[src/rtl/systolic_seq_ctrl_pkg.sv]
// -----------------------------------------------------------------------------
// systolic_ctrl_pkg
// Shared types and default sizes for the systolic-array sequencer.
//   - sys_state_t : sequencer FSM encoding (3 bits)
//   - sys_cmd_t   : one command as issued by the main controller, sized by
//                   the package default widths
// No ports; imported by the interface, the sequencer and its decoder.
// -----------------------------------------------------------------------------
package systolic_ctrl_pkg;

  localparam int SYS_ARRAY_DIM = 4;
  localparam int SYS_ROW_W     = 8;
  localparam int SYS_ADDR_W    = 8;
  localparam int SYS_PERF_W    = 32;

  typedef enum logic [2:0] {
    S_IDLE    = 3'd0,
    S_CLEAR   = 3'd1,
    S_LOAD    = 3'd2,
    S_COMPUTE = 3'd3,
    S_DRAIN   = 3'd4,
    S_DONE    = 3'd5
  } sys_state_t;

  typedef struct packed {
    logic [SYS_ROW_W-1:0]  rows;
    logic [SYS_ADDR_W-1:0] base;
    logic                  clear;
    logic                  accumulate;
    logic                  sgn;
    logic                  transpose;
  } sys_cmd_t;

endpackage

[src/rtl/systolic_seq_ctrl_if.sv]
// -----------------------------------------------------------------------------
// systolic_seq_ctrl_if
// Command channel from the main controller into the sequencer.
//   cmd_valid / cmd_ready : handshake, transfer when both are high
//   cmd_rows              : rows to stream (0 = empty op)
//   cmd_acc_base          : first accumulator address
//   cmd_acc_clear         : clear accumulators before the run
//   cmd_accumulate        : 1 = add into accumulator, 0 = overwrite
//   cmd_signed            : signed arithmetic
//   cmd_transpose         : transpose input
// Modports: master (controller side), slave (sequencer side).
// -----------------------------------------------------------------------------
interface systolic_seq_ctrl_if
  import systolic_ctrl_pkg::*;
#(
  parameter int ROW_W  = SYS_ROW_W,
  parameter int ADDR_W = SYS_ADDR_W
);

  logic              cmd_valid;
  logic              cmd_ready;
  logic [ROW_W-1:0]  cmd_rows;
  logic [ADDR_W-1:0] cmd_acc_base;
  logic              cmd_acc_clear;
  logic              cmd_accumulate;
  logic              cmd_signed;
  logic              cmd_transpose;

  modport master (
    output cmd_valid, cmd_rows, cmd_acc_base, cmd_acc_clear,
           cmd_accumulate, cmd_signed, cmd_transpose,
    input  cmd_ready
  );

  modport slave (
    input  cmd_valid, cmd_rows, cmd_acc_base, cmd_acc_clear,
           cmd_accumulate, cmd_signed, cmd_transpose,
    output cmd_ready
  );

endinterface

[src/rtl/systolic_seq_ctrl_onehot_dec.sv]
// -----------------------------------------------------------------------------
// systolic_onehot_dec
// Binary index to one-hot decoder with enable; all zeros when disabled.
//   idx_i    : binary index (IDX_W bits)
//   en_i     : decoder enable
//   onehot_o : N-bit one-hot result, bit idx_i set when en_i
// -----------------------------------------------------------------------------
module systolic_onehot_dec
  import systolic_ctrl_pkg::*;
#(
  parameter int N     = SYS_ARRAY_DIM,
  parameter int IDX_W = $clog2(SYS_ARRAY_DIM)
) (
  input  logic [IDX_W-1:0] idx_i,
  input  logic             en_i,
  output logic [N-1:0]     onehot_o
);

  for (genvar gi = 0; gi < N; gi++) begin : g_bit
    assign onehot_o[gi] = en_i && (idx_i == IDX_W'(gi));
  end

endmodule

[src/rtl/systolic_seq_ctrl.sv]
// -----------------------------------------------------------------------------
// systolic_seq_ctrl
// Sequencer for an ARRAY_DIM x ARRAY_DIM weight-stationary systolic array.
// Accepts a command, then runs optional accumulator clear, diagonal weight
// load (ARRAY_DIM cycles), skewed compute (rows cycles) and drain
// (ARRAY_DIM cycles), emitting one accumulator write per row.
//
// Ports:
//   clk, rst_n        : clock, asynchronous active-low reset
//   cmd_if (slave)    : command handshake and fields
//   abort             : drop the current op, back to IDLE, no done
//   busy, done        : not-idle flag, one-cycle completion pulse
//   en_weight_pass    : weight shift enable (LOAD)
//   en_capture        : one-hot column capture strobe (LOAD)
//   row_feed_en       : request next input row (COMPUTE)
//   systolic_active   : array computing or draining
//   cfg_signed/_transpose : latched command flags
//   acc_clear         : accumulator clear pulse
//   acc_wr_en/_addr/_accum : accumulator write port
//   perf_busy_cycles, perf_ops : performance counters
//
// Build option: define SYS_PERF_CNT_EN to enable the saturating performance
// counters; otherwise the perf outputs are constant zero.
// -----------------------------------------------------------------------------
module systolic_seq_ctrl
  import systolic_ctrl_pkg::*;
#(
  parameter int ARRAY_DIM = SYS_ARRAY_DIM,
  parameter int ROW_W     = SYS_ROW_W,
  parameter int ADDR_W    = SYS_ADDR_W,
  parameter int PERF_W    = SYS_PERF_W
) (
  input  logic                 clk,
  input  logic                 rst_n,
  systolic_seq_ctrl_if.slave   cmd_if,
  input  logic                 abort,
  output logic                 busy,
  output logic                 done,
  output logic                 en_weight_pass,
  output logic [ARRAY_DIM-1:0] en_capture,
  output logic                 row_feed_en,
  output logic                 systolic_active,
  output logic                 cfg_signed,
  output logic                 cfg_transpose,
  output logic                 acc_clear,
  output logic                 acc_wr_en,
  output logic [ADDR_W-1:0]    acc_wr_addr,
  output logic                 acc_wr_accum,
  output logic [PERF_W-1:0]    perf_busy_cycles,
  output logic [PERF_W-1:0]    perf_ops
);

  localparam int IDX_W = $clog2(ARRAY_DIM);
  // One counter serves LOAD (0..N-1) and the relative COMPUTE/DRAIN count
  // (0..rows+N-1); one extra bit keeps rows+N from wrapping.
  localparam int CNT_W = ROW_W + 1;
  localparam logic [CNT_W-1:0] CNT_ONE   = CNT_W'(1);
  localparam logic [CNT_W-1:0] DIM_C     = CNT_W'(ARRAY_DIM);
  localparam logic [CNT_W-1:0] LOAD_LAST = CNT_W'(ARRAY_DIM - 1);

  sys_state_t        state_q, state_d;
  logic [CNT_W-1:0]  cnt_q, cnt_d;
  logic [ROW_W-1:0]  cfg_rows_q;
  logic              cfg_accum_q;
  logic              cfg_signed_q;
  logic              cfg_transpose_q;
  logic [ADDR_W-1:0] wr_addr_q;     // address of the next write
  logic [ADDR_W-1:0] last_addr_q;   // address of the most recent write

  logic [CNT_W-1:0]  rows_ext;
  logic              cmd_accept;
  logic              load_en;

  assign rows_ext   = {1'b0, cfg_rows_q};
  assign cmd_accept = (state_q == S_IDLE) && cmd_if.cmd_valid;

  // ---------------------------------------------------------------------------
  // Next state and output decode
  // ---------------------------------------------------------------------------
  always_comb begin
    state_d         = state_q;
    cnt_d           = cnt_q;
    cmd_if.cmd_ready = 1'b0;
    busy            = 1'b1;
    done            = 1'b0;
    acc_clear       = 1'b0;
    load_en         = 1'b0;
    row_feed_en     = 1'b0;
    systolic_active = 1'b0;
    acc_wr_en       = 1'b0;

    unique case (state_q)
      S_IDLE: begin
        cmd_if.cmd_ready = 1'b1;
        busy             = 1'b0;
        if (cmd_if.cmd_valid) begin
          cnt_d = '0;
          if (cmd_if.cmd_rows == '0)   state_d = S_DONE;
          else if (cmd_if.cmd_acc_clear) state_d = S_CLEAR;
          else                          state_d = S_LOAD;
        end
      end
      S_CLEAR: begin
        acc_clear = 1'b1;
        state_d   = S_LOAD;
        cnt_d     = '0;
      end
      S_LOAD: begin
        load_en = 1'b1;
        if (cnt_q == LOAD_LAST) begin
          state_d = S_COMPUTE;
          cnt_d   = '0;
        end else begin
          cnt_d = cnt_q + CNT_ONE;
        end
      end
      S_COMPUTE: begin
        row_feed_en     = 1'b1;
        systolic_active = 1'b1;
        acc_wr_en       = (cnt_q >= DIM_C);
        cnt_d           = cnt_q + CNT_ONE;
        if (cnt_q == rows_ext - CNT_ONE) state_d = S_DRAIN;
      end
      S_DRAIN: begin
        systolic_active = 1'b1;
        acc_wr_en       = (cnt_q >= DIM_C) && (cnt_q < rows_ext + DIM_C);
        cnt_d           = cnt_q + CNT_ONE;
        if (cnt_q == rows_ext + DIM_C - CNT_ONE) state_d = S_DONE;
      end
      S_DONE: begin
        done    = 1'b1;
        state_d = S_IDLE;
      end
      default: begin
        state_d = S_IDLE;
      end
    endcase

    if (abort && (state_q != S_IDLE)) begin
      state_d = S_IDLE;
      cnt_d   = '0;
    end
  end

  assign en_weight_pass = load_en;
  assign cfg_signed     = cfg_signed_q;
  assign cfg_transpose  = cfg_transpose_q;
  assign acc_wr_accum   = cfg_accum_q & acc_wr_en;
  // Address holds the last written value between writes.
  assign acc_wr_addr    = acc_wr_en ? wr_addr_q : last_addr_q;

  systolic_onehot_dec #(
    .N     (ARRAY_DIM),
    .IDX_W (IDX_W)
  ) u_capture_dec (
    .idx_i    (cnt_q[IDX_W-1:0]),
    .en_i     (load_en),
    .onehot_o (en_capture)
  );

  // ---------------------------------------------------------------------------
  // State, counter, latched configuration and write address
  // ---------------------------------------------------------------------------
  always_ff @(posedge clk or negedge rst_n) begin
    if (!rst_n) begin
      state_q         <= S_IDLE;
      cnt_q           <= '0;
      cfg_rows_q      <= '0;
      cfg_accum_q     <= 1'b0;
      cfg_signed_q    <= 1'b0;
      cfg_transpose_q <= 1'b0;
      wr_addr_q       <= '0;
      last_addr_q     <= '0;
    end else begin
      state_q <= state_d;
      cnt_q   <= cnt_d;
      if (cmd_accept) begin
        cfg_rows_q      <= cmd_if.cmd_rows;
        cfg_accum_q     <= cmd_if.cmd_accumulate;
        cfg_signed_q    <= cmd_if.cmd_signed;
        cfg_transpose_q <= cmd_if.cmd_transpose;
        wr_addr_q       <= cmd_if.cmd_acc_base;
      end else if (acc_wr_en) begin
        wr_addr_q   <= wr_addr_q + ADDR_W'(1);
        last_addr_q <= wr_addr_q;
      end
    end
  end

  // ---------------------------------------------------------------------------
  // Performance counters (saturating)
  // ---------------------------------------------------------------------------
`ifdef SYS_PERF_CNT_EN
  logic [PERF_W-1:0] perf_busy_q;
  logic [PERF_W-1:0] perf_ops_q;

  always_ff @(posedge clk or negedge rst_n) begin
    if (!rst_n) begin
      perf_busy_q <= '0;
      perf_ops_q  <= '0;
    end else begin
      if (busy && (perf_busy_q != '1)) perf_busy_q <= perf_busy_q + PERF_W'(1);
      if (done && (perf_ops_q != '1))  perf_ops_q  <= perf_ops_q + PERF_W'(1);
    end
  end

  assign perf_busy_cycles = perf_busy_q;
  assign perf_ops         = perf_ops_q;
`else
  assign perf_busy_cycles = '0;
  assign perf_ops         = '0;
`endif

endmodule

[src/flat_wrapper.sv]
// flat-port wrapper written by rule: the top's interface ports become plain ports
module systolic_seq_ctrl_flat import systolic_ctrl_pkg::*;
#(
  parameter int ARRAY_DIM = SYS_ARRAY_DIM,
  parameter int ROW_W     = SYS_ROW_W,
  parameter int ADDR_W    = SYS_ADDR_W,
  parameter int PERF_W    = SYS_PERF_W
)
  (clk, rst_n, abort, busy, done, en_weight_pass, en_capture, row_feed_en, systolic_active, cfg_signed, cfg_transpose, acc_clear, acc_wr_en, acc_wr_addr, acc_wr_accum, perf_busy_cycles, perf_ops, cmd_if_cmd_valid, cmd_if_cmd_rows, cmd_if_cmd_acc_base, cmd_if_cmd_acc_clear, cmd_if_cmd_accumulate, cmd_if_cmd_signed, cmd_if_cmd_transpose, cmd_if_cmd_ready);
  systolic_seq_ctrl_if #(.ROW_W(ROW_W), .ADDR_W(ADDR_W)) cmd_if_i ();
  input  logic clk;
  input  logic rst_n;
  input  logic abort;
  output logic busy;
  output logic done;
  output logic en_weight_pass;
  output logic [ARRAY_DIM-1:0] en_capture;
  output logic row_feed_en;
  output logic systolic_active;
  output logic cfg_signed;
  output logic cfg_transpose;
  output logic acc_clear;
  output logic acc_wr_en;
  output logic [ADDR_W-1:0] acc_wr_addr;
  output logic acc_wr_accum;
  output logic [PERF_W-1:0] perf_busy_cycles;
  output logic [PERF_W-1:0] perf_ops;
  input wire logic [$bits(cmd_if_i.cmd_valid)-1:0] cmd_if_cmd_valid;
  input wire logic [$bits(cmd_if_i.cmd_rows)-1:0] cmd_if_cmd_rows;
  input wire logic [$bits(cmd_if_i.cmd_acc_base)-1:0] cmd_if_cmd_acc_base;
  input wire logic [$bits(cmd_if_i.cmd_acc_clear)-1:0] cmd_if_cmd_acc_clear;
  input wire logic [$bits(cmd_if_i.cmd_accumulate)-1:0] cmd_if_cmd_accumulate;
  input wire logic [$bits(cmd_if_i.cmd_signed)-1:0] cmd_if_cmd_signed;
  input wire logic [$bits(cmd_if_i.cmd_transpose)-1:0] cmd_if_cmd_transpose;
  output wire logic [$bits(cmd_if_i.cmd_ready)-1:0] cmd_if_cmd_ready;
  assign cmd_if_i.cmd_valid = cmd_if_cmd_valid;
  assign cmd_if_i.cmd_rows = cmd_if_cmd_rows;
  assign cmd_if_i.cmd_acc_base = cmd_if_cmd_acc_base;
  assign cmd_if_i.cmd_acc_clear = cmd_if_cmd_acc_clear;
  assign cmd_if_i.cmd_accumulate = cmd_if_cmd_accumulate;
  assign cmd_if_i.cmd_signed = cmd_if_cmd_signed;
  assign cmd_if_i.cmd_transpose = cmd_if_cmd_transpose;
  assign cmd_if_cmd_ready = cmd_if_i.cmd_ready;
  systolic_seq_ctrl #(.ARRAY_DIM(ARRAY_DIM), .ROW_W(ROW_W), .ADDR_W(ADDR_W), .PERF_W(PERF_W)) u_core (.clk(clk), .rst_n(rst_n), .cmd_if(cmd_if_i), .abort(abort), .busy(busy), .done(done), .en_weight_pass(en_weight_pass), .en_capture(en_capture), .row_feed_en(row_feed_en), .systolic_active(systolic_active), .cfg_signed(cfg_signed), .cfg_transpose(cfg_transpose), .acc_clear(acc_clear), .acc_wr_en(acc_wr_en), .acc_wr_addr(acc_wr_addr), .acc_wr_accum(acc_wr_accum), .perf_busy_cycles(perf_busy_cycles), .perf_ops(perf_ops));
endmodule
[config.mk]
export PLATFORM = ihp-sg13g2
export DESIGN_NAME = systolic_seq_ctrl_flat
export DESIGN_NICKNAME = d
export VERILOG_FILES = /design/src/rtl/systolic_seq_ctrl_pkg.sv /design/src/rtl/systolic_seq_ctrl_if.sv /design/src/rtl/systolic_seq_ctrl_onehot_dec.sv /design/src/rtl/systolic_seq_ctrl.sv /design/src/flat_wrapper.sv
export SDC_FILE = /design/constraint.sdc
export NUM_CORES = 1
export LEC_CHECK = 0
export ABC_AREA = 1
export BUFFER_PORTS_ARGS = -buffer_cell sg13g2_buf_1
export CAP_MARGIN = 20
export CORE_ASPECT_RATIO = 0.5
export CORE_MARGIN = 35
export CORE_UTILIZATION = 48
export CTS_CLUSTER_DIAMETER = 50
export CTS_CLUSTER_SIZE = 6
export DETAILED_ROUTE_END_ITERATION = 8
export GPL_ROUTABILITY_DRIVEN = 0
export PLACE_DENSITY = 0.76
export SETUP_SLACK_MARGIN = 0.15
export SLEW_MARGIN = 20
export SYNTH_ARGS = -nofsm -noshare
export SYNTH_HDL_FRONTEND = slang
export SYNTH_SLANG_ARGS = --single-unit
export TNS_END_PERCENT = 30
[constraint.sdc]
create_clock -name clk -period 3.65 [get_ports clk]
set_input_delay 0.1825 -clock clk [delete_from_list [all_inputs] [get_ports clk]]
set_output_delay 0.1825 -clock clk [all_outputs]
set_load 0.005 [all_outputs]
==> run metrics, run 1 <==
outcome=completed; die height=143.7 um; vias post-DR=2,652; compound-cell area share of the yosys netlist=0.1049; Layout Area Growth over Synthesis=11.11%; starting density of the core=0.5211; RR Endpoint=u_core.last_addr_q[6]$_DFFE_PN0N_; Horiz. Die Dim=217.3 um; initial antenna violation count=0; Die ar.=31,220 um^2; largest family of logic cells by synthesized area=simple AND/OR/NAND/NOR gates; nets@finish=525; pins over their fanout limit=0; min Tclk post-route=between 2 and 2.5 ns; Worst Setup EP=acc_wr_addr[2]; setup repair bufs after CTS=0; simple-gate portion of the synthesized area=0.3112; HP Class=in2reg; Critical Path Start=u_core.cfg_rows_q[2]$_DFFE_PN0P_; Slew @ Worst Pin=0.3687 ns; vias per inst=5.304; CP required=~3.5 ns; clock latency on the worst-skew pair=~0.17 ns; drt first-iter violations=85; IO Count=111; Reg clk slew, reported paths=0.03 ns; Slew HR=0.8529; post-synthesis mux area share=0.01394; DR WL/cell=24.75 um; CP startpoint kind=flip-flop; P_leak=283.5 nW; largest net degree at the start of global routing=9; sequential-to-total area share from yosys stat=0.3669; Final setup violation count=0; placed insts=490; number of hold-repair buffers added at the cts stage=0; Max Buffers Root-to-Sink=2; Well Taps=0; CTS resizes=0; CP arrival=1.94 ns; DRT Pass-1 Iters=4; Core Footprint=between 9000 and 10,000 um^2; Final Max Tran Viols=0; Non-Filler Instances=500; vias in the first global route=2,744; most frequent cells in the layout=nand2_1, tielo, buf_1, inv_1, dfrbpq_1; DP HPWL=10.67 mm; period utilisation layout=0.5806; Post-route DRC=0; Warnings, synthesis=1; post-synthesis xor/xnor area fraction=0.04460; final global-route overflow total=0; Critical R2R Launch=u_core.cfg_rows_q[2]$_DFFE_PN0P_; share of layout cells above drive strength 1=0.04400; Yosys cell types=28; Mapped Area=5207 um^2; CTS root buffer=buf_8; RSZ-0062 raised after global routing=false; worst setup path class=reg2out; Num Clock Sinks=39; fmax=471.9 MHz; Post-Syn Instances=between 400 and 500; Pwr Density=between 300 and 400 nW/um^2; first-pass GRT wire length=between 15 and 20 mm; Routed Antenna Nets=0; Total Power=1.920 mW; skew final=0.002552 ns; max cap viols=0; overall global routing resource usage=0.05327; CTS buffer count=9; worst reg-to-reg path cell count=15; Sum Neg Setup Slack=0 ns; IO buf count=46; H-tree depth=3; antenna diode count=0; count of final hold-check violations=0; Worst setup EP type=output pin; hold slack final=around 0.18 ns; CTS tree=built; Post-DP Area=5568 um^2; Max IR drop VDD=8.918 mV; Syn Area/Cell=11.92 um^2; Finished Cell Area=roughly 5800 um^2; flop2flop setup slack=1.87 ns; # rows=18; #FFs+latches synth=39; leading cell type in the layout, fill and taps excluded=nand2_1; routed wire length=12.37 mm; CP Max Fanout=8
## cells in the mapped netlist
library cell	number	area [um^2]
and3_1	2	25.40
a21oi_2	1	14.52
tielo	1	7.258
nor2_2	3	32.66
buf_4	1	14.52
dfrbpq_1	39	1911
and2_1	5	45.36
nor3_1	9	81.65
buf_1	69	500.8
buf_8	1	23.59
nand3b_1	2	25.40
a21o_1	2	25.40
a22oi_1	4	43.39
nand4_1	10	108.9
nand2b_1	4	36.29
nand2_2	8	87.09
nor2b_1	6	54.43
a21oi_1	23	208.7
nand2_1	88	638.7
nor2_1	36	261.3
o21ai_1	28	254.0
xnor2_1	15	217.7
mux2_1	4	72.58
xor2_1	1	14.52
inv_2	1	7.258
nand3_1	21	190.5
inv_1	50	272.2
nor4_1	3	32.66
## how the worst min path moves through the flow
stage	end	cells after the start	slack (ns)	startpoint
2_1_floorplan	u_core.cfg_accum_q$_DFFE_PN0P_	0	0.28	rst_n
3_3_place_gp	u_core.wr_addr_q[2]$_DFFE_PN0P_	2	0.29	u_core.wr_addr_q[2]$_DFFE_PN0P_
3_5_place_dp	u_core.wr_addr_q[5]$_DFFE_PN0P_	2	0.30	u_core.wr_addr_q[5]$_DFFE_PN0P_
4_1_cts	u_core.cfg_rows_q[6]$_DFFE_PN0P_	3	0.17	cmd_if_cmd_rows[6]
5_1_grt	u_core.cfg_rows_q[5]$_DFFE_PN0P_	3	0.17	cmd_if_cmd_rows[5]
6_report	u_core.cfg_rows_q[6]$_DFFE_PN0P_	3	0.18	cmd_if_cmd_rows[6]
## routing by layer
layer   GRT usage  routed length, um  part of all wire
Metal2     0.1267               6449              0.52
Metal3    0.09076               5745              0.46
Metal4          0                152             0.012
Metal5          0                 24            0.0019
## through the flow
step | setup WS, ns | utilization
floorplan | 2.134 | -
global placement | 1.814 | 0.5572
detailed placement | 1.715 | 0.5572
CTS | 1.518 | 0.5790
global route | 1.329 | 0.5790
finish | 1.531 | 0.5790
## cell families (layout without fill, tap and decap cells)
kind of cell | count (synthesis) | after routing
AO/OA/AOI/OAI | 58 | 58
XOR/XNOR | 16 | 16
buffers and inverters | 122 | 122
AND/OR/NAND/NOR | 197 | 197
multiplexers | 4 | 4
other | 1 | 64
flip-flops | 39 | 39
## registers in the layout (all words and copies together) (netlist names)
register / cells
u_core.cfg_rows_q: 8
u_core.cfg_signed: 1
u_core.cfg_accum_q: 1
u_core.cnt_q: 9
u_core.wr_addr_q: 8
u_core.cfg_transpose: 1
u_core.state_q: 3
u_core.last_addr_q: 8
## worst max-delay path: stages, from the launching register on
cell	delay [ns]
dfrbpq_1	0.25
nand2_2	0.10
nor2_2	0.10
nand2_2	0.10
inv_2	0.04
nand3_1	0.13
nand3_1	0.09
nor2b_1	0.12
nand2_1	0.06
nand2_1	0.04
nand2_2	0.05
nand2_2	0.05
nand2_2	0.10
buf_1	0.16
buf_1	0.16
a21oi_1	0.11
buf_1	0.11
## where the power goes
group | total (mW) | internal [mW] | switching (mW)
Combinational | 0.731 | 0.287 | 0.444
Clock | 0.294 | 0.182 | 0.112
Sequential | 0.895 | 0.810 | 0.0849
## final cells by class
class                   instances  area (um^2)
fillers                       584         4208
multi-input cells             275         2471
flip-flops and latches         39         1911
tie cells                      64        464.5
repair buffers                 61        442.7
inverters                      51        279.4
clock buffers                   9        212.3
clock inverters                 1        5.443
Note: power is estimated with default switching activity, not from simulation.
==> run 2, diff against run 1 <==
Clock period 3.65 ns to 2.2 ns, I/O delays scaled along.
==> run metrics, run 2 (synthesis gave the netlist of run 1 again) <==
CP Max Fanout=8 (unchanged); share of total power in the clock network=0.153 (about the same); CP startpoint kind=flip-flop (unchanged); max cap viols=0 (unchanged); initial antenna violation count=0 (unchanged); H-tree depth=3 (unchanged); Pwr Density=547.4 nW/um^2 (was 331.8 nW/um^2); flop2flop setup slack=0.51 ns (was 1.87 ns); most frequent cells in the layout=nand2_1, tielo, buf_1, inv_1, dfrbpq_1 (unchanged); Switching Fraction=0.3333 (was 0.3340); clock latency on the worst-skew pair=0.17 ns (about the same); Horiz. Die Dim=217.3 um (unchanged); # rows=18 (unchanged); nets@finish=529 (was 525); antenna diode count=0 (unchanged); overall global routing resource usage=0.05315 (was 0.05327); Final setup violation count=0 (unchanged); CTS buffer count=9 (unchanged); RR Endpoint=u_core.state_q[1]$_DFFE_PN0P_ (was u_core.last_addr_q[6]$_DFFE_PN0N_); worst setup path class=reg2out (unchanged); Metal4 routed WL=163 um (was 152 um); starting density of the core=0.5211 (unchanged); routed wire length=12.46 mm (was 12.37 mm); Post-route DRC=0 (unchanged); worst reg-to-reg path cell count=12 (was 15); DR WL/cell=24.72 um (was 24.75 um); Well Taps=0 (unchanged); Metal2 Wirelength=6.548 mm (was 6.449 mm); CTS tree=built (unchanged); final global-route overflow total=0 (unchanged); period utilisation layout=0.8505; RSZ-0062 raised after global routing=true (was false); IO buf count=46 (unchanged); Max Buffers Root-to-Sink=2 (unchanged); switching pwr=1.062 mW (was 641.3 uW); Layout Area Growth over Synthesis=11.78% (was 11.11%); IO Count=111 (unchanged); count of final hold-check violations=0 (unchanged); largest net degree at the start of global routing=9 (unchanged); CP arrival=1.76 ns (was 1.94 ns); P_leak=284.1 nW (was 283.5 nW); min-delay src=cmd_if_cmd_rows[5] (was cmd_if_cmd_rows[6]); vias per inst=5.202 (was 5.304); Seq pwr share=0.466 (about the same); Metal3 wire length=5.747 mm (was 5.745 mm); vias in the first global route=2,713 (was 2,744); min Tclk post-route=1.871 ns; outcome=completed (unchanged); leading cell type in the layout, fill and taps excluded=nand2_1 (unchanged); first-pass GRT wire length=18.35 mm (was 18.64 mm); fmax=around 530 MHz; die height=143.7 um (unchanged); WHS Endpoint=u_core.cfg_rows_q[5]$_DFFE_PN0P_ (was u_core.cfg_rows_q[6]$_DFFE_PN0P_); CTS root buffer=buf_8 (unchanged); pre-CTS setup slack=0.3827 ns (was 1.715 ns); Logic pwr share=0.380 (was 0.381); DRT Pass-1 Iters=4 (unchanged); Slew @ Worst Pin=0.3517 ns (was 0.3687 ns); Num Clock Sinks=39 (unchanged); max reg flops=9 (unchanged); HP Class=in2reg (unchanged); setup ws final=0.3290 ns (was 1.531 ns); Max IR drop VDD=8.945 mV (was 8.918 mV); Biggest register=u_core.cnt_q (unchanged); Reg clk slew, reported paths=0.03 ns (about the same); Int Power=2.124 mW (was 1.278 mW); Critical R2R Launch=u_core.cfg_rows_q[1]$_DFFE_PN0P_ (was u_core.cfg_rows_q[2]$_DFFE_PN0P_); vias post-DR=2,622 (was 2,652); drt first-iter violations=88 (was 85); pins over their fanout limit=0 (unchanged); Final Max Tran Viols=0 (unchanged); layout filler cell count=573 (was 584); number of hold-repair buffers added at the cts stage=0 (unchanged); Die ar.=31,220 um^2 (unchanged); Routed Antenna Nets=0 (unchanged); Sum Neg Setup Slack=0 ns (unchanged); CP required=2.09 ns (was 3.47 ns); share of layout cells above drive strength 1=0.04960 (was 0.04400); Core Footprint=9994 um^2 (unchanged); Worst Hold Path Cells=3 (unchanged); Worst setup EP type=output pin (unchanged); Slew HR=0.8597 (was 0.8529); skew final=0.002988 ns (was 0.002552 ns); Critical Path Start=u_core.cfg_rows_q[3]$_DFFE_PN0P_ (was u_core.cfg_rows_q[2]$_DFFE_PN0P_); DP HPWL=10.72 mm (was 10.67 mm)
-- run 2: power by group through the flow --
stage                     clock (mW)  combinational [mW]  sequential (mW)
after floorplan                    0               0.912             1.46
after global placement             0                1.19             1.49
after detailed placement           0                1.20             1.50
after CTS                      0.500                1.21             1.49
after global routing           0.528                1.39             1.51
final                          0.489                1.21             1.49
-- run 2: routing by layer --
layer / track usage / share of wire
Metal5: 0 / 0
Metal4: 0.0009963 / 0.013
Metal3: 0.08935 / 0.46
Metal2: 0.1270 / 0.53
-- run 2: stage by stage --
step | cell area, um^2 | std cells | utilization | power [mW] | hold WS, ns
final | 5821 | 504 | 0.5824 | 3.186 | 0.1084
after global routing | 5821 | 504 | 0.5824 | 3.428 | 0.1073
after CTS | 5808 | 503 | 0.5812 | 3.198 | 0.09713
after detailed placement | 5590 | 493 | 0.5594 | 2.700 | 0.2879
after global placement | 5590 | 493 | 0.5594 | 2.680 | 0.2844
after floorplan | 5665 | 500 | - | 2.369 | 0.2070
-- run 2: cell type report --
cell class	instances	area, um^2	area share
inverter	51	279.4	0.04801
tie	64	464.5	0.07980
clock inverter	1	5.443	0.0009352
timing repair buffer	65	475.4	0.08167
sequential	39	1912	0.3286
clock buffer	9	212.3	0.03647
multi-input combinational	275	2471	0.4246
-- run 2: critical path, cell delays in order, from the launching register on --
cell	delay, ns
dfrbpq_1	0.22
nand2_2	0.08
nor2_2	0.11
nand2_2	0.10
inv_2	0.04
nand2_1	0.06
nand2_1	0.05
nand3_1	0.09
nor2b_1	0.10
nand2_1	0.04
nand2_1	0.06
nand2_2	0.04
nand2_2	0.07
nand2_2	0.06
buf_1	0.19
nand2_1	0.11
o21ai_1	0.05
buf_1	0.11
-- run 2: worst max-delay path by stage --
stage,depth (start not counted),slack (ns),endpoint
2_1_floorplan,14,0.76,acc_wr_addr[2]
3_3_place_gp,17,0.50,u_core.last_addr_q[3]$_DFFE_PN0N_
3_5_place_dp,16,0.38,acc_wr_addr[2]
4_1_cts,16,0.17,acc_wr_addr[2]
5_1_grt,16,0.13,acc_wr_addr[2]
6_report,17,0.33,acc_wr_addr[0]
-- run 2: timing repair --
action	CTS	global route
setup buffers	0	1
gates resized for setup	0	3
endpoints found under the setup margin	0	9
==> run 3, diff against run 2 <==
Settings changed: CORE_UTILIZATION 48 to 53, PLACE_DENSITY 0.76 to 0.83.
==> run metrics, run 3 (synthesis gave the netlist of run 1 again) <==
starting density of the core=0.5801 (was 0.5211); slowest stage delay, CP=0.22 ns (about the same); Well Taps=0 (unchanged); Final Max Tran Viols=0 (unchanged); max cap viols=0 (unchanged); Int Power=2.125 mW (was 2.124 mW); Sum Neg Setup Slack=0 ns (unchanged); CP max stage cell=dfrbpq_2 (was dfrbpq_1); CTS root buffer=buf_8 (unchanged); pins over their fanout limit=0 (unchanged); share of layout cells above drive strength 1=0.05179 (was 0.04960); CP required=2.09 ns (about the same); DRT Pass-1 Iters=4 (unchanged); # rows=17 (was 18); Slew @ Worst Pin=0.3552 ns (was 0.3517 ns); first-pass GRT wire length=18.12 mm (was 18.35 mm); Final setup violation count=0 (unchanged); RR Endpoint=u_core.state_q[1]$_DFFE_PN0P_ (unchanged); Logic pwr share=0.382 (was 0.380); H-tree depth=3 (unchanged); CP Max Fanout=8 (unchanged); Post-route DRC=0 (unchanged); Num Clock Sinks=39 (unchanged); DP HPWL=10.59 mm (was 10.72 mm); crit-path most repeated cell=nand2_2; layout filler cell count=505 (was 573); Pwr Density=549.1 nW/um^2 (was 547.4 nW/um^2); worst reg-to-reg path cell count=12 (unchanged); Non-Filler Instances=502 (was 504); final global-route overflow total=0 (unchanged); worst setup path class=reg2out (unchanged); Max Buffers Root-to-Sink=2 (unchanged); placed insts=492 (was 493); switching pwr=1.064 mW (was 1.062 mW); min-delay src=cmd_if_cmd_rows[5] (unchanged); initial antenna violation count=0 (unchanged); Worst setup EP type=output pin (unchanged); outcome=completed (unchanged); HP Class=in2reg (unchanged); Core Footprint=8976 um^2 (was 9994 um^2); Horiz. Die Dim=210.2 um (was 217.3 um); clock latency on the worst-skew pair=0.17 ns (about the same); count of final hold-check violations=0 (unchanged); nets@finish=527 (was 529); leading cell type in the layout, fill and taps excluded=nand2_1 (unchanged); Worst Hold Path Cells=3 (unchanged); CTS tree=built (unchanged); share of total power in the clock network=0.152 (was 0.153); period utilisation layout=0.8410 (was 0.8505); drt first-iter violations=98 (was 88); RSZ-0062 raised after global routing=false (was true); CP arrival=1.74 ns (was 1.76 ns); CTS buffer count=9 (unchanged); max reg flops=9 (unchanged); Slew HR=0.8584 (was 0.8597); Critical R2R Launch=u_core.cfg_rows_q[1]$_DFFE_PN0P_ (unchanged); IO buf count=46 (unchanged); overall global routing resource usage=0.05489 (was 0.05315); Routed Antenna Nets=0 (unchanged); Layout Area Growth over Synthesis=11.53% (was 11.78%); die height=140.1 um (was 143.7 um); antenna diode count=0 (unchanged); storage element area=1912 um^2 (unchanged); most frequent cells in the layout=nand2_1, tielo, buf_1, inv_1, dfrbpq_1 (unchanged); fmax=540.5 MHz (was 534.5 MHz); vias post-DR=2,648 (was 2,622); Critical Path Start=u_core.cfg_rows_q[2]$_DFFE_PN0P_ (was u_core.cfg_rows_q[3]$_DFFE_PN0P_); CP startpoint kind=flip-flop (unchanged); Reg clk slew, reported paths=0.03 ns (about the same); Seq pwr share=0.466 (about the same); CP Cell Sequence=nand2_2 -> nor2_2 -> nand2_2 -> inv_2 -> nand3_1 -> nand3_1 -> nor2b_1 -> nand2_1 -> nand2_1 -> nand2_2 -> nand2_2 -> nand2_2 -> buf_2 -> nor2_1 -> a21oi_1 -> buf_1 (was nand2_2 -> nor2_2 -> nand2_2 -> inv_2 -> nand2_1 -> nand2_1 -> nand3_1 -> nor2b_1 -> nand2_1 -> nand2_1 -> nand2_2 -> nand2_2 -> nand2_2 -> buf_1 -> nand2_1 -> o21ai_1 -> buf_1); flop2flop setup slack=0.50 ns (was 0.51 ns); P_leak=216.8 nW (was 284.1 nW); setup repair bufs after CTS=0 (unchanged); Switching Fraction=0.3335 (was 0.3333); largest net degree at the start of global routing=9 (unchanged); WHS Endpoint=u_core.cfg_rows_q[5]$_DFFE_PN0P_ (unchanged); multi-input logic area=2471 um^2 (unchanged); vias per inst=5.275 (was 5.202); Biggest register=u_core.cnt_q (unchanged); routed wire length=12.26 mm (was 12.46 mm); Die ar.=29,440 um^2 (was 31,220 um^2); DR WL/cell=24.42 um (was 24.72 um); min Tclk post-route=1.850 ns (was 1.871 ns); IO Count=111 (unchanged); skew final=0.003866 ns (was 0.002988 ns); Max IR drop VDD=8.047 mV (was 8.945 mV); vias in the first global route=2,621 (was 2,713)
## run 3: cell types whose count changed in the layout (fill, tap and decap cells not counted)
cell / before / now
buf_1: 63 / 60
buf_2: 2 / 3
## run 3: how the worst max path moves through the flow
stage                          end  slack (ns)
floorplan           acc_wr_addr[2]        0.76
global placement    acc_wr_addr[0]        0.55
detailed placement  acc_wr_addr[2]        0.46
CTS                 acc_wr_addr[2]        0.27
global route        acc_wr_addr[2]        0.17
finish              acc_wr_addr[2]        0.35
## run 3: through the flow
step           worst slack [ns]  instance area [um^2]  hold slack [ns]  utilization  power, mW
2_1_floorplan            0.7560                  5665           0.2070            -      2.369
3_3_place_gp             0.5485                  5583           0.2853       0.6220      2.677
3_5_place_dp             0.4610                  5583           0.2865       0.6220      2.701
4_1_cts                  0.2717                  5801           0.1012       0.6463      3.194
5_1_grt                  0.1712                  5808           0.1030       0.6471      3.416
6_report                 0.3499                  5808           0.1113       0.6471      3.189
## run 3: cell type report
| cell class | instances | area share |
|---|---|---|
| multi-input combinational | 275 | 0.4255 |
| sequential | 39 | 0.3293 |
| tie | 64 | 0.07998 |
| timing repair buffer | 63 | 0.07966 |
| inverter | 51 | 0.04811 |
| clock buffer | 9 | 0.03655 |
| clock inverter | 1 | 0.0009372 |
## run 3: timing repair
item	in CTS	in global routing
hold buffers	0	0
endpoints found under the setup margin	0	8
resized for setup	0	4
## run 3: worst max-delay path: cells and delay by family (launching register included)
kind | cells | cell delay (ns)
buffers and inverters | 3 | 0.28
DFF | 1 | 0.22
and+or+nand+nor | 12 | 1.02
AOI/OAI and AO/OA | 1 | 0.06
## run 3: routing by layer
layer	vias up	track usage	wire, um
Metal1	1445	-	-
Metal2	1156	0.1339	6549
Metal3	45	0.09043	5542
Metal4	2	0	166
Metal5	-	0	2
## run 3: power groups by stage
stage	Combinational [mW]	Clock [mW]	Sequential, mW
2_1_floorplan	0.912	0	1.46
6_report	1.22	0.485	1.49
4_1_cts	1.22	0.493	1.48
3_5_place_dp	1.21	0	1.49
3_3_place_gp	1.19	0	1.49
5_1_grt	1.39	0.518	1.50
